[src/rtl/circle_draw_ctrl.sv]
// circle_draw_ctrl: clears the framebuffer, then resets, starts and monitors the circle plotter,
// muxing both plot streams onto the single VGA write port.
module circle_draw_ctrl #(
    parameter int          SCREEN_W     = 160,
    parameter int          SCREEN_H     = 120,
    parameter logic [2:0]  CLEAR_COLOUR = 3'b000,
    parameter bit          CLEAR_EN     = 1'b1
) (
    input  logic       clk,
    input  logic       rst_n,
    input  logic       start,
    input  logic [2:0] colour,
    input  logic [7:0] centre_x,
    input  logic [6:0] centre_y,
    input  logic [7:0] radius,
    output logic       done,
    output logic       circ_rst_n,
    output logic       circ_start,
    output logic [2:0] circ_colour,
    output logic [7:0] circ_centre_x,
    output logic [6:0] circ_centre_y,
    output logic [7:0] circ_radius,
    input  logic       circ_done,
    input  logic [7:0] circ_vga_x,
    input  logic [6:0] circ_vga_y,
    input  logic [2:0] circ_vga_colour,
    input  logic       circ_vga_plot,
    output logic [7:0] vga_x,
    output logic [6:0] vga_y,
    output logic [2:0] vga_colour,
    output logic       vga_plot
);
    typedef enum logic [2:0] {IDLE, CLEAR, CIRC_RST, CIRC_RUN, DONE} state_t;
    localparam logic [7:0] X_LAST = 8'(SCREEN_W - 1);
    localparam logic [6:0] Y_LAST = 7'(SCREEN_H - 1);
    state_t     state, state_nx;
    logic [7:0] cx;
    logic [6:0] cy;
    logic       clear_last, in_clear, in_run;
    assign clear_last = (cx == X_LAST) && (cy == Y_LAST);
    always_ff @(posedge clk) begin
        if (!rst_n) begin
            state         <= IDLE;
            cx            <= '0;
            cy            <= '0;
            circ_colour   <= '0;
            circ_centre_x <= '0;
            circ_centre_y <= '0;
            circ_radius   <= '0;
        end else begin
            state <= state_nx;
            if (state == IDLE && start) begin
                circ_colour   <= colour;
                circ_centre_x <= centre_x;
                circ_centre_y <= centre_y;
                circ_radius   <= radius;
                cx            <= '0;
                cy            <= '0;
            end
            // column-major scan: y inner, x outer; both wrap to 0 after the last pixel
            if (state == CLEAR) begin
                cy <= (cy == Y_LAST) ? '0 : cy + 7'd1;
                cx <= clear_last ? '0 : (cy == Y_LAST) ? cx + 8'd1 : cx;
            end
        end
    end
    always_comb begin
        state_nx = state;
        unique case (state)
            IDLE:     state_nx = start ? (CLEAR_EN ? CLEAR : CIRC_RST) : IDLE;
            CLEAR:    state_nx = clear_last ? CIRC_RST : CLEAR;
            CIRC_RST: state_nx = CIRC_RUN;
            CIRC_RUN: state_nx = circ_done ? DONE : CIRC_RUN;
            DONE:     state_nx = start ? DONE : IDLE;
            default:  state_nx = IDLE;
        endcase
    end
    // outputs are forced quiet while rst_n is low so the plotter and adapter see reset immediately
    always_comb begin
        in_clear   = rst_n && (state == CLEAR);
        in_run     = rst_n && (state == CIRC_RUN);
        done       = rst_n && (state == DONE);
        circ_start = in_run;
        circ_rst_n = rst_n && (state != CIRC_RST);
        vga_x      = in_clear ? cx : in_run ? circ_vga_x : '0;
        vga_y      = in_clear ? cy : in_run ? circ_vga_y : '0;
        vga_colour = in_clear ? CLEAR_COLOUR : in_run ? circ_vga_colour : '0;
        vga_plot   = in_clear || (in_run && circ_vga_plot);
    end
endmodule

[config.mk]
export PLATFORM = ihp-sg13g2
export DESIGN_NAME = circle_draw_ctrl
export DESIGN_NICKNAME = d
export VERILOG_FILES = /design/src/rtl/circle_draw_ctrl.sv
export SDC_FILE = /design/constraint.sdc
export NUM_CORES = 1
export LEC_CHECK = 0
export ABC_AREA = 1
export BUFFER_PORTS_ARGS = -buffer_cell sg13g2_buf_2
export CAP_MARGIN = 10
export CORE_MARGIN = 20
export CORE_UTILIZATION = 50
export DETAILED_ROUTE_END_ITERATION = 7
export PLACE_DENSITY = 0.8
export SETUP_SLACK_MARGIN = 0.3
export SLEW_MARGIN = 20
export SYNTH_ARGS = -nofsm -noshare
export SYNTH_HDL_FRONTEND = slang
export SYNTH_SLANG_ARGS = --single-unit
[constraint.sdc]
create_clock -name clk -period 1.3 [get_ports clk]
set_clock_uncertainty 0.1 [all_clocks]
set_input_delay 0.13 -clock clk [delete_from_list [all_inputs] [get_ports clk]]
set_output_delay 0.13 -clock clk [all_outputs]
set_load 0.05 [all_outputs]
==> results_dict.tcl, run 1 <==
set metrics [dict create \
    status "complete, but fails checks" \
    violations "setup timing" \
    rsz0062_at_grt "true" \
    grt_pass1_wl_um 15500 \
    antenna_found_initial 0 \
    rows 23 \
    drive_gt1_share_pct 34.3 \
    tritoncts "built" \
    synth_comb_area_leader "compound AO/OA/AOI/OAI gates" \
    synth.distinct_cells 25 \
    cp-start-kind "flop" \
    die_h_um 132 \
    cts_max_level 3 \
    fmax_ghz 0.724 \
    drtIter0Drc 138 \
    ctsRootBufferMaster "buf_4" \
    grt-ovfl-total 0 \
    synth_xor_area_share_pct 0.343 \
    synth_warnings 1 \
    grt_pass1_vias 2428 \
    drc_errors 0 \
    synth-seq-cells 44 \
    ys.flop_type "dfrbpq_1" \
    io_buffers 96 \
    yosys.area_share.simple_pct 17.5 \
    timing.final.ws_setup_ns -0.0807 \
    clkTransAtPathRegs_ns 0.05 \
    core_um2 7970 \
    dr_wl_metal4_um 180 \
    drv_fanout 0 \
    tightest_slew_ns 0.229 \
    cp.required_ns 1.07 \
    p_leak_uw 0.149 \
    cts.path.max_buffers 2 \
    holdCritPathClass "input pin to flop" \
    max-vdd-ir-drop_mv 4.90 \
    endpoint_kind "output pin" \
    critical_path_class "flop to output pin" \
    synth.avg_cell_area_um2 14.2 \
    wl_metal2_um 5460 \
    antennaDiodeCount 0 \
    dieArea_um2 17400 \
    finalCriticalPeriod_ns 1.38 \
    synth_top_area_share_pct 51.0 \
    clkLatencyLatePin_ns 0.22 \
    cts_sinks 44 \
    hold_depth 3 \
    cp_max_fo 4 \
    nFillCells 324 \
    place_ws_ns 0.00669 \
    area_growth_pct 52.0 \
    maxSlewHeadroom_pct 90.9 \
    drt-vias-per-instance 4.98 \
    synth_top_area_cell "dfrbpq_1" \
    dp_hpwl_um 7870 \
    drtAntennaViolNets 0 \
    grt_use_total_pct 7.87 \
    dr.pass1.iters 4 \
    powerDensity_nw_per_um2 463 \
    chipWidth_um 132 \
    synthCells 297 \
    synthTopCellsByArea "dfrbpq_1 (51%), o21ai_1 (11%), a21oi_1 (8.8%)" \
    ys_seq_area_share_pct 51.0 \
    fin_crit_sh_pct 106 \
    arrival_ns 1.15 \
    nets 545 \
    wl_per_cell_um 20.3 \
    ioPinCount 97 \
    routed_wl_um 10100 \
    tns_ns -0.937 \
    setup_viol 19 \
    vias 2495 \
    place_congestion 0.591 \
    start_util_pct 53.0 \
    grt_max_degree 9 \
    r2r_slack_ns -0.01 \
    numCtsBuffers 9 \
    synth.area.mux_share_pct 0 \
    netlist_top_cells_count "inv_1 (56), o21ai_1 (49), dfrbpq_1 (44)" \
    well_tap_count 0 \
    max-cap-violations 0 \
    synth_area_um2 4230 \
    synth.most_common_cell "inv_1" \
    finalHoldViolCount 0 \
    ff2ff_path_depth 11 \
    synth_compound_area_share_pct 20.3 \
    wl_metal3_um 4510 \
    slew_viol_final 0 \
]
cells in the final DEF (no fill, tap or decap), types with 2 or more instances in the layout:
master,count
dfrbpq_1,41
nor2b_2,3
buf_4,31
o21ai_1,49
nand2_2,16
nor2_1,10
buf_8,11
nor3_1,3
tiehi,44
a21oi_2,2
nand3_1,13
nand2_1,26
dlygate4sd3_1,6
nor2_2,9
a221oi_1,2
buf_2,86
inv_2,4
inv_1,55
buf_1,35
inv_4,3
dfrbpq_2,3
nor3_2,2
a21oi_1,39
stage by stage:
stage / instance area [um2] / hold WS [ns] / cells / util (%) / power [uW]
2_1_floorplan: 4600 / 0.143 / 340 / - / 2200
3_3_place_gp: 5570 / 0.174 / 454 / 69.9 / 2330
3_5_place_dp: 5570 / 0.176 / 454 / 69.9 / 2340
4_1_cts: 6240 / 0.000373 / 489 / 78.3 / 2970
5_1_grt: 6420 / 0.00331 / 501 / 80.6 / 3060
6_report: 6420 / 0.00814 / 501 / 80.6 / 2980
layer usage:
layer | part of all wire (%) | GRT usage, % | vias up
Metal1 | - | - | 1359
Metal2 | 54 | 19.6 | 1092
Metal4 | 1.8 | 0 | 0
Metal3 | 44 | 12.7 | 44
Metal5 | 0 | 0 | -
critical path, cell delays in order (launching register included):
cell and delay [ns]:
dfrbpq_2 0.19, buf_1 0.10, nor3_2 0.12, nand2_2 0.10, buf_2 0.12, o21ai_1 0.12, buf_4 0.17
layout make-up:
type | count | area, um2 | area share (%)
multi-input combinational | 181 | 1690 | 26.4
clock buffer | 12 | 152 | 2.37
inverter | 58 | 339 | 5.28
tie | 44 | 319 | 4.97
clock inverter | 4 | 21.8 | 0.339
sequential | 44 | 2160 | 33.6
timing repair buffer | 158 | 1730 | 27.0
final timing paths:
kind,start,to
worst max-delay path,state[1],vga_x[4]
worst min-delay path,radius[3],circ_radius[3]
worst max register to register,state[1],cx[7]
worst min register to register,circ_radius[5],circ_radius[5]
cell families after synthesis:
kind of cell / after synthesis
flops: 44
xor+xnor: 1
simple gates: 87
other cells: 1
buf+inv: 71
compound gates: 93
repair_timing:
| action | 4_1_cts | 5_1_grt |
|---|---|---|
| hold buffers | 4 | 2 |
| setup endpoints to repair | 65 | 65 |
| hold endpoints to repair | 4 | 2 |
| gates resized for setup | 63 | 9 |
| pin swaps | 9 | 3 |
| gates cloned | 0 | 0 |
| setup buffers | 15 | 10 |
power by group:
part,total (uW),internal [uW],switching [uW]
Combinational,441,168,273
Clock,603,290,313
Sequential,1930,1910,23.3
sequential cells by signal, summed over array words and instances (netlist names):
register and count:
circ_centre_y 7, circ_centre_x 8, circ_colour 3, cx 8, circ_radius 8, state 3, cy 7
No activity file was read; power rests on OpenSTA's default activity.
==> run 2, diff against run 1 <==
--- a/config.mk
+++ b/config.mk
@@ -8,6 +8,7 @@
 export ABC_AREA = 1
 export BUFFER_PORTS_ARGS = -buffer_cell sg13g2_buf_2
 export CAP_MARGIN = 10
+export CORE_ASPECT_RATIO = 0.8
 export CORE_MARGIN = 20
 export CORE_UTILIZATION = 50
 export DETAILED_ROUTE_END_ITERATION = 7
==> run 2 against run 1 <==
Net effect:
- the run still ends with setup timing unresolved
- design area up 14%
- critical endpoint is now vga_y[2]
- critical path type unchanged
- register-to-register slack worse by 0.09 ns
- sequential power barely moved
- global-route usage rose by 3.6 points
==> results_dict.tcl, run 2 (synthesized netlist as in run 1, its figures left out) <==
set metrics [dict create \
    status "complete, but fails checks" \
    violations "setup timing" \
    max-vdd-ir-drop_mv 7.42 \
    wl_metal3_um 6680 \
    final_common_cell "buf_2" \
    io_buffers 96 \
    combPwrFrac_pct 20.1 \
    wl_per_cell_um 32.5 \
    drtIter0Drc 277 \
    holdCritPathClass "input pin to flop" \
    dp_hpwl_um 8120 \
    chipWidth_um 143 \
    clkTransAtPathRegs_ns 0.06 \
    wl_metal2_um 8000 \
    crit_buf_inv 5 \
    clkLatencyLatePin_ns 0.24 \
    max-cap-violations 0 \
    place_congestion 0.596 \
    rsz0062_at_grt "true" \
    drive_gt1_share_pct 38.7 \
    arrival_ns 1.23 \
    p_clk_share_pct 20.5 \
    finalPower_uw 3260 \
    numCtsBuffers 9 \
    tritoncts "built" \
    area_growth_pct 72.6 \
    r2r_slack_ns -0.10 \
    drtAntennaViolNets 0 \
    fmax_ghz 0.684 \
    switching_share_pct 24.0 \
    nets 581 \
    cp_top_family "buffers and inverters" \
    powerDensity_nw_per_um2 447 \
    endpoint_kind "output pin" \
    routed_wl_um 17400 \
    seq_power_share_pct 59.5 \
    grt_pass1_wl_um 21000 \
    dr.pass1.iters 4 \
    grt_pass1_vias 2852 \
    fin_crit_sh_pct 113 \
    cts_sinks 44 \
    ctsRootBufferMaster "buf_4" \
    drc_errors 0 \
    finalCriticalPeriod_ns 1.46 \
    well_tap_count 0 \
    rows 21 \
    largestRegisters "circ_centre_x: 8 flops, circ_radius: 8 flops, cx: 8 flops" \
    die_h_um 122 \
    antennaDiodeCount 0 \
    dieArea_um2 17500 \
    setup_viol 49 \
    ioPinCount 97 \
    most-common-layout-cells "buf_2 (88), inv_1 (52), o21ai_1 (49), buf_1 (49), tiehi (44)" \
    drt-vias-per-instance 6.03 \
    core_um2 8120 \
    grt-ovfl-total 0 \
    cts_max_level 3 \
    timing.final.ws_setup_ns -0.163 \
    dr_wl_metal4_um 2750 \
    fin_util_pct 89.9 \
    dp_cells 451 \
    finalHoldViolCount 0 \
    tightest_slew_ns 0.293 \
    cts.path.max_buffers 2 \
    fin_cells 537 \
    maxSlewHeadroom_pct 88.3 \
    drv_fanout 0 \
    p_int_uw 2480 \
    antenna_found_initial 0 \
    vias 3236 \
    cp-start-kind "flop" \
    cp.required_ns 1.07 \
    grt_use_total_pct 11.4 \
    cp_max_fo 8 \
    cp_common_cell "inv_2" \
    critical_path_class "flop to output pin" \
    start_util_pct 52.1 \
    path_cells "inv_2 -> nor2_2 -> inv_2 -> nor3_2 -> buf_1 -> buf_8 -> nand2_2 -> o21ai_1 -> buf_4" \
    grt_max_degree 9 \
    p_leak_uw 0.139 \
    cp_slowest_cell "dfrbpq_2" \
    cpPeakStageDelay_ns 0.22 \
    p_sw_uw 782 \
    slew_viol_final 0 \
]
[run 2: metrics by stage]
stage	setup WS (ns)	TNS (ns)	hold WS, ns	cell area [um2]
2_1_floorplan	-0.0862	-0.734	0.143	4600
3_3_place_gp	0.0612	0	0.174	5540
3_5_place_dp	0.0319	0	0.178	5540
4_1_cts	-0.0526	-0.601	0.000199	7040
5_1_grt	-0.230	-6.29	0.00201	7290
6_report	-0.163	-3.60	0.0191	7290
[run 2: worst paths after layout]
path / start / to / depth (start not counted)
setup reg to reg: state[2] / circ_colour[1] / 10
hold reg to reg: cx[6] / cx[6] / 2
setup / recovery: state[1] / vga_y[2] / 9
hold / removal: radius[2] / circ_radius[2] / 3
[run 2: final cells by class]
cell class | count | area, um2
Clock buffer | 12 | 152
Clock inverter | 4 | 21.8
Fill cell | 203 | 824
Inverter | 58 | 352
Multi-Input combinational cell | 181 | 1790
Sequential cell | 44 | 2160
Tie cell | 44 | 319
Timing Repair Buffer | 194 | 2500
[run 2: repair_timing]
item,in CTS,in global routing
hold buffers,14,0
hold endpoints to repair,12,0
setup buffers,38,18
pin swaps,24,18
resized for setup,113,26
endpoints found under the setup margin,65,66
[run 2: power groups by stage]
stage | logic [uW] | clock network [uW] | registers, uW
after global placement | 379 | 0 | 1950
after detailed placement | 386 | 0 | 1950
after global routing | 681 | 716 | 1940
after CTS | 555 | 618 | 1930
final | 654 | 667 | 1940
after floorplan | 141 | 0 | 2060
[run 2: layer usage]
| metal | up-vias | track usage (%) | share of wire (%) |
|---|---|---|---|
| Metal4 | 2 | 1.17 | 16 |
| Metal1 | 1425 | - | - |
| Metal3 | 310 | 15.6 | 38 |
| Metal2 | 1499 | 31.3 | 46 |
| Metal5 | - | 0 | 0.034 |
[run 2: tightest hold or removal path: stages]
cell	delay, ns
buf_2	0.06
o21ai_1	0.09
a21oi_1	0.04
==> run 3, diff against run 2 <==
--- a/config.mk
+++ b/config.mk
@@ -8,9 +8,11 @@
 export ABC_AREA = 1
 export BUFFER_PORTS_ARGS = -buffer_cell sg13g2_buf_2
 export CAP_MARGIN = 10
+export CELL_PAD_IN_SITES_DETAIL_PLACEMENT = 2
+export CELL_PAD_IN_SITES_GLOBAL_PLACEMENT = 2
 export CORE_ASPECT_RATIO = 0.8
 export CORE_MARGIN = 20
-export CORE_UTILIZATION = 50
+export CORE_UTILIZATION = 30
 export DETAILED_ROUTE_END_ITERATION = 7
 export PLACE_DENSITY = 0.8
 export SETUP_SLACK_MARGIN = 0.3
==> run 3 against run 2 <==
Net effect:
- wire length grew 4.8%
- largest cell class unchanged
- the run still ends with setup timing unresolved
- largest power group unchanged
- sequential power about the same
- worst setup slack worse by 0.080 ns
- worst hold slack worse by 0.0040 ns
- global-route usage fell by 2.5 points
- power down 0.49%
- flip-flop and latch count stayed put
- via count is 7.2% lower
- combinational power grew 2%
- utilization down 35 points
==> results_dict.tcl, run 3 (synthesized netlist as in run 1, its figures left out) <==
set metrics [dict create \
    max-cap-violations 0 \
    maxSlewHeadroom_pct 88.9 \
    fmax_ghz 0.648 \
    hp-start "centre_y[3]" \
    grt_pass1_wl_um 24600 \
    die_h_um 146 \
    max-vdd-ir-drop_mv 4.94 \
    p_sw_uw 769 \
    start_util_pct 31.3 \
    dieArea_um2 25200 \
    place_ws_ns 0.00816 \
    dp_cells 463 \
    ioPinCount 97 \
    largestRegisters "circ_centre_x: 8 flops, circ_radius: 8 flops, cx: 8 flops" \
    finalCriticalPeriod_ns 1.54 \
    cts_max_level 3 \
    area_growth_pct 74.0 \
    hold_depth 3 \
    critical_path_class "flop to output pin" \
    fin_crit_sh_pct 119 \
    most-common-layout-cells "buf_2 (85), inv_1 (53), o21ai_1 (49)" \
    cp.required_ns 1.07 \
    setup_viol 40 \
    drc_errors 0 \
    numCtsBuffers 9 \
    antenna_found_initial 0 \
    core_um2 13500 \
    tritoncts "built" \
    ff2ff_path_depth 12 \
    antennaDiodeCount 0 \
    seq_power_share_pct 59.6 \
    well_tap_count 0 \
    grt_max_degree 9 \
    cp-start-kind "flop" \
    min_to "circ_centre_y[3]" \
    cp_max_fo 8 \
    drtAntennaViolNets 0 \
    cts.path.max_buffers 2 \
    wl_per_cell_um 34.9 \
    grt-ovfl-total 0 \
    tightest_slew_ns 0.278 \
    cts_sinks 44 \
    final_common_cell "buf_2" \
    endpoint_kind "output pin" \
    timing.final.ws_setup_ns -0.243 \
    powerDensity_nw_per_um2 441 \
    finalPower_uw 3240 \
    regToRegEndpoint "cy[5]" \
    place_congestion 0.483 \
    holdCritPathClass "input pin to flop" \
    drtIter0Drc 208 \
    grt_pass1_vias 3101 \
    dp_hpwl_um 10500 \
    routed_wl_um 18300 \
    p_int_uw 2480 \
    clkLatencyLatePin_ns 0.24 \
    violations "setup timing" \
    switching_share_pct 23.7 \
    grt_use_total_pct 8.91 \
    drive_gt1_share_pct 41.6 \
    rsz0062_at_grt "true" \
    nets 571 \
    p_clk_share_pct 19.9 \
    drt-vias-per-instance 5.73 \
    io_buffers 96 \
    dr.pass1.iters 4 \
    tns_ns -5.36 \
    arrival_ns 1.31 \
    r2r-start "state[1]" \
    rows 27 \
    chipWidth_um 173 \
    drv_fanout 0 \
    combPwrFrac_pct 20.5 \
    p_leak_uw 0.441 \
    vias 3002 \
    ctsRootBufferMaster "buf_4" \
    slew_viol_final 0 \
    status "complete, but fails checks" \
    clkTransAtPathRegs_ns 0.05 \
    fin_cells 524 \
    r2r_slack_ns -0.15 \
    finalHoldViolCount 0 \
    fin_hold_ws_ns 0.0151 \
]
[run 3: cell types whose count changed in the layout (fill, tap and decap cells not counted), moves of 2 or more]
cell and change:
a21oi_2 +9, buf_1 -17, buf_8 +4, buf_2 -3, dlygate4sd3_1 +2, inv_4 -2
a21oi_1 -9
[run 3: timing repair]
| item | 4_1_cts | 5_1_grt |
|---|---|---|
| hold endpoints to repair | 15 | 0 |
| resized for setup | 127 | 23 |
| pin swaps | 26 | 18 |
| setup buffers | 24 | 8 |
| setup endpoints to repair | 65 | 66 |
| hold buffers | 16 | 0 |
[run 3: worst max-delay path: stages (launching register included)]
cell and delay [ns]:
dfrbpq_2 0.20, inv_2 0.04, nor2_2 0.10, inv_2 0.06, nor3_2 0.14, buf_2 0.14
buf_8 0.10, nand2_2 0.05, o21ai_1 0.06, buf_4 0.17
[run 3: power groups by stage]
| stage | logic, uW | clock network [uW] | registers, uW |
|---|---|---|---|
| after floorplan | 141 | 0 | 2060 |
| after global placement | 393 | 0 | 1950 |
| after detailed placement | 405 | 0 | 1960 |
| after CTS | 608 | 622 | 1930 |
| after global routing | 703 | 708 | 1940 |
| final | 665 | 645 | 1930 |
[run 3: metal layers]
layer   up-vias  routed length, um  track usage [%]  part of all wire (%)
Metal5        -                  0                0                     0
Metal4        0                642            0.195                   3.5
Metal3       88               6560             11.4                    36
Metal2     1510              11100             25.6                    61
Metal1     1404                  -                -                     -
[run 3: cell type report]
cell class              count  area, um2
fillers                   852       6170
repair buffers            184       2540
flip-flops and latches     44       2160
multi-input cells         181       1830
inverters                  58        343
tie cells                  44        319
clock buffers               9        131
clock inverters             4       21.8
[run 3: worst max-delay path by stage]
stage               slack (ns)      from        to  cells after the start
floorplan                -0.09  state[0]  vga_x[4]                      5
global placement          0.07     cy[2]     cx[1]                      7
detailed placement       0.008  state[0]     cy[5]                      9
CTS                      -0.05  state[1]  vga_x[6]                      9
global route             -0.31  state[1]  vga_x[7]                      9
finish                   -0.24  state[1]  vga_x[6]                      9
[run 3: metrics by stage]
stage          area, um2  util [%]
2_1_floorplan       4600         -
3_3_place_gp        5620      41.5
3_5_place_dp        5620      41.5
4_1_cts             7110      52.6
5_1_grt             7350      54.4
6_report            7350      54.4
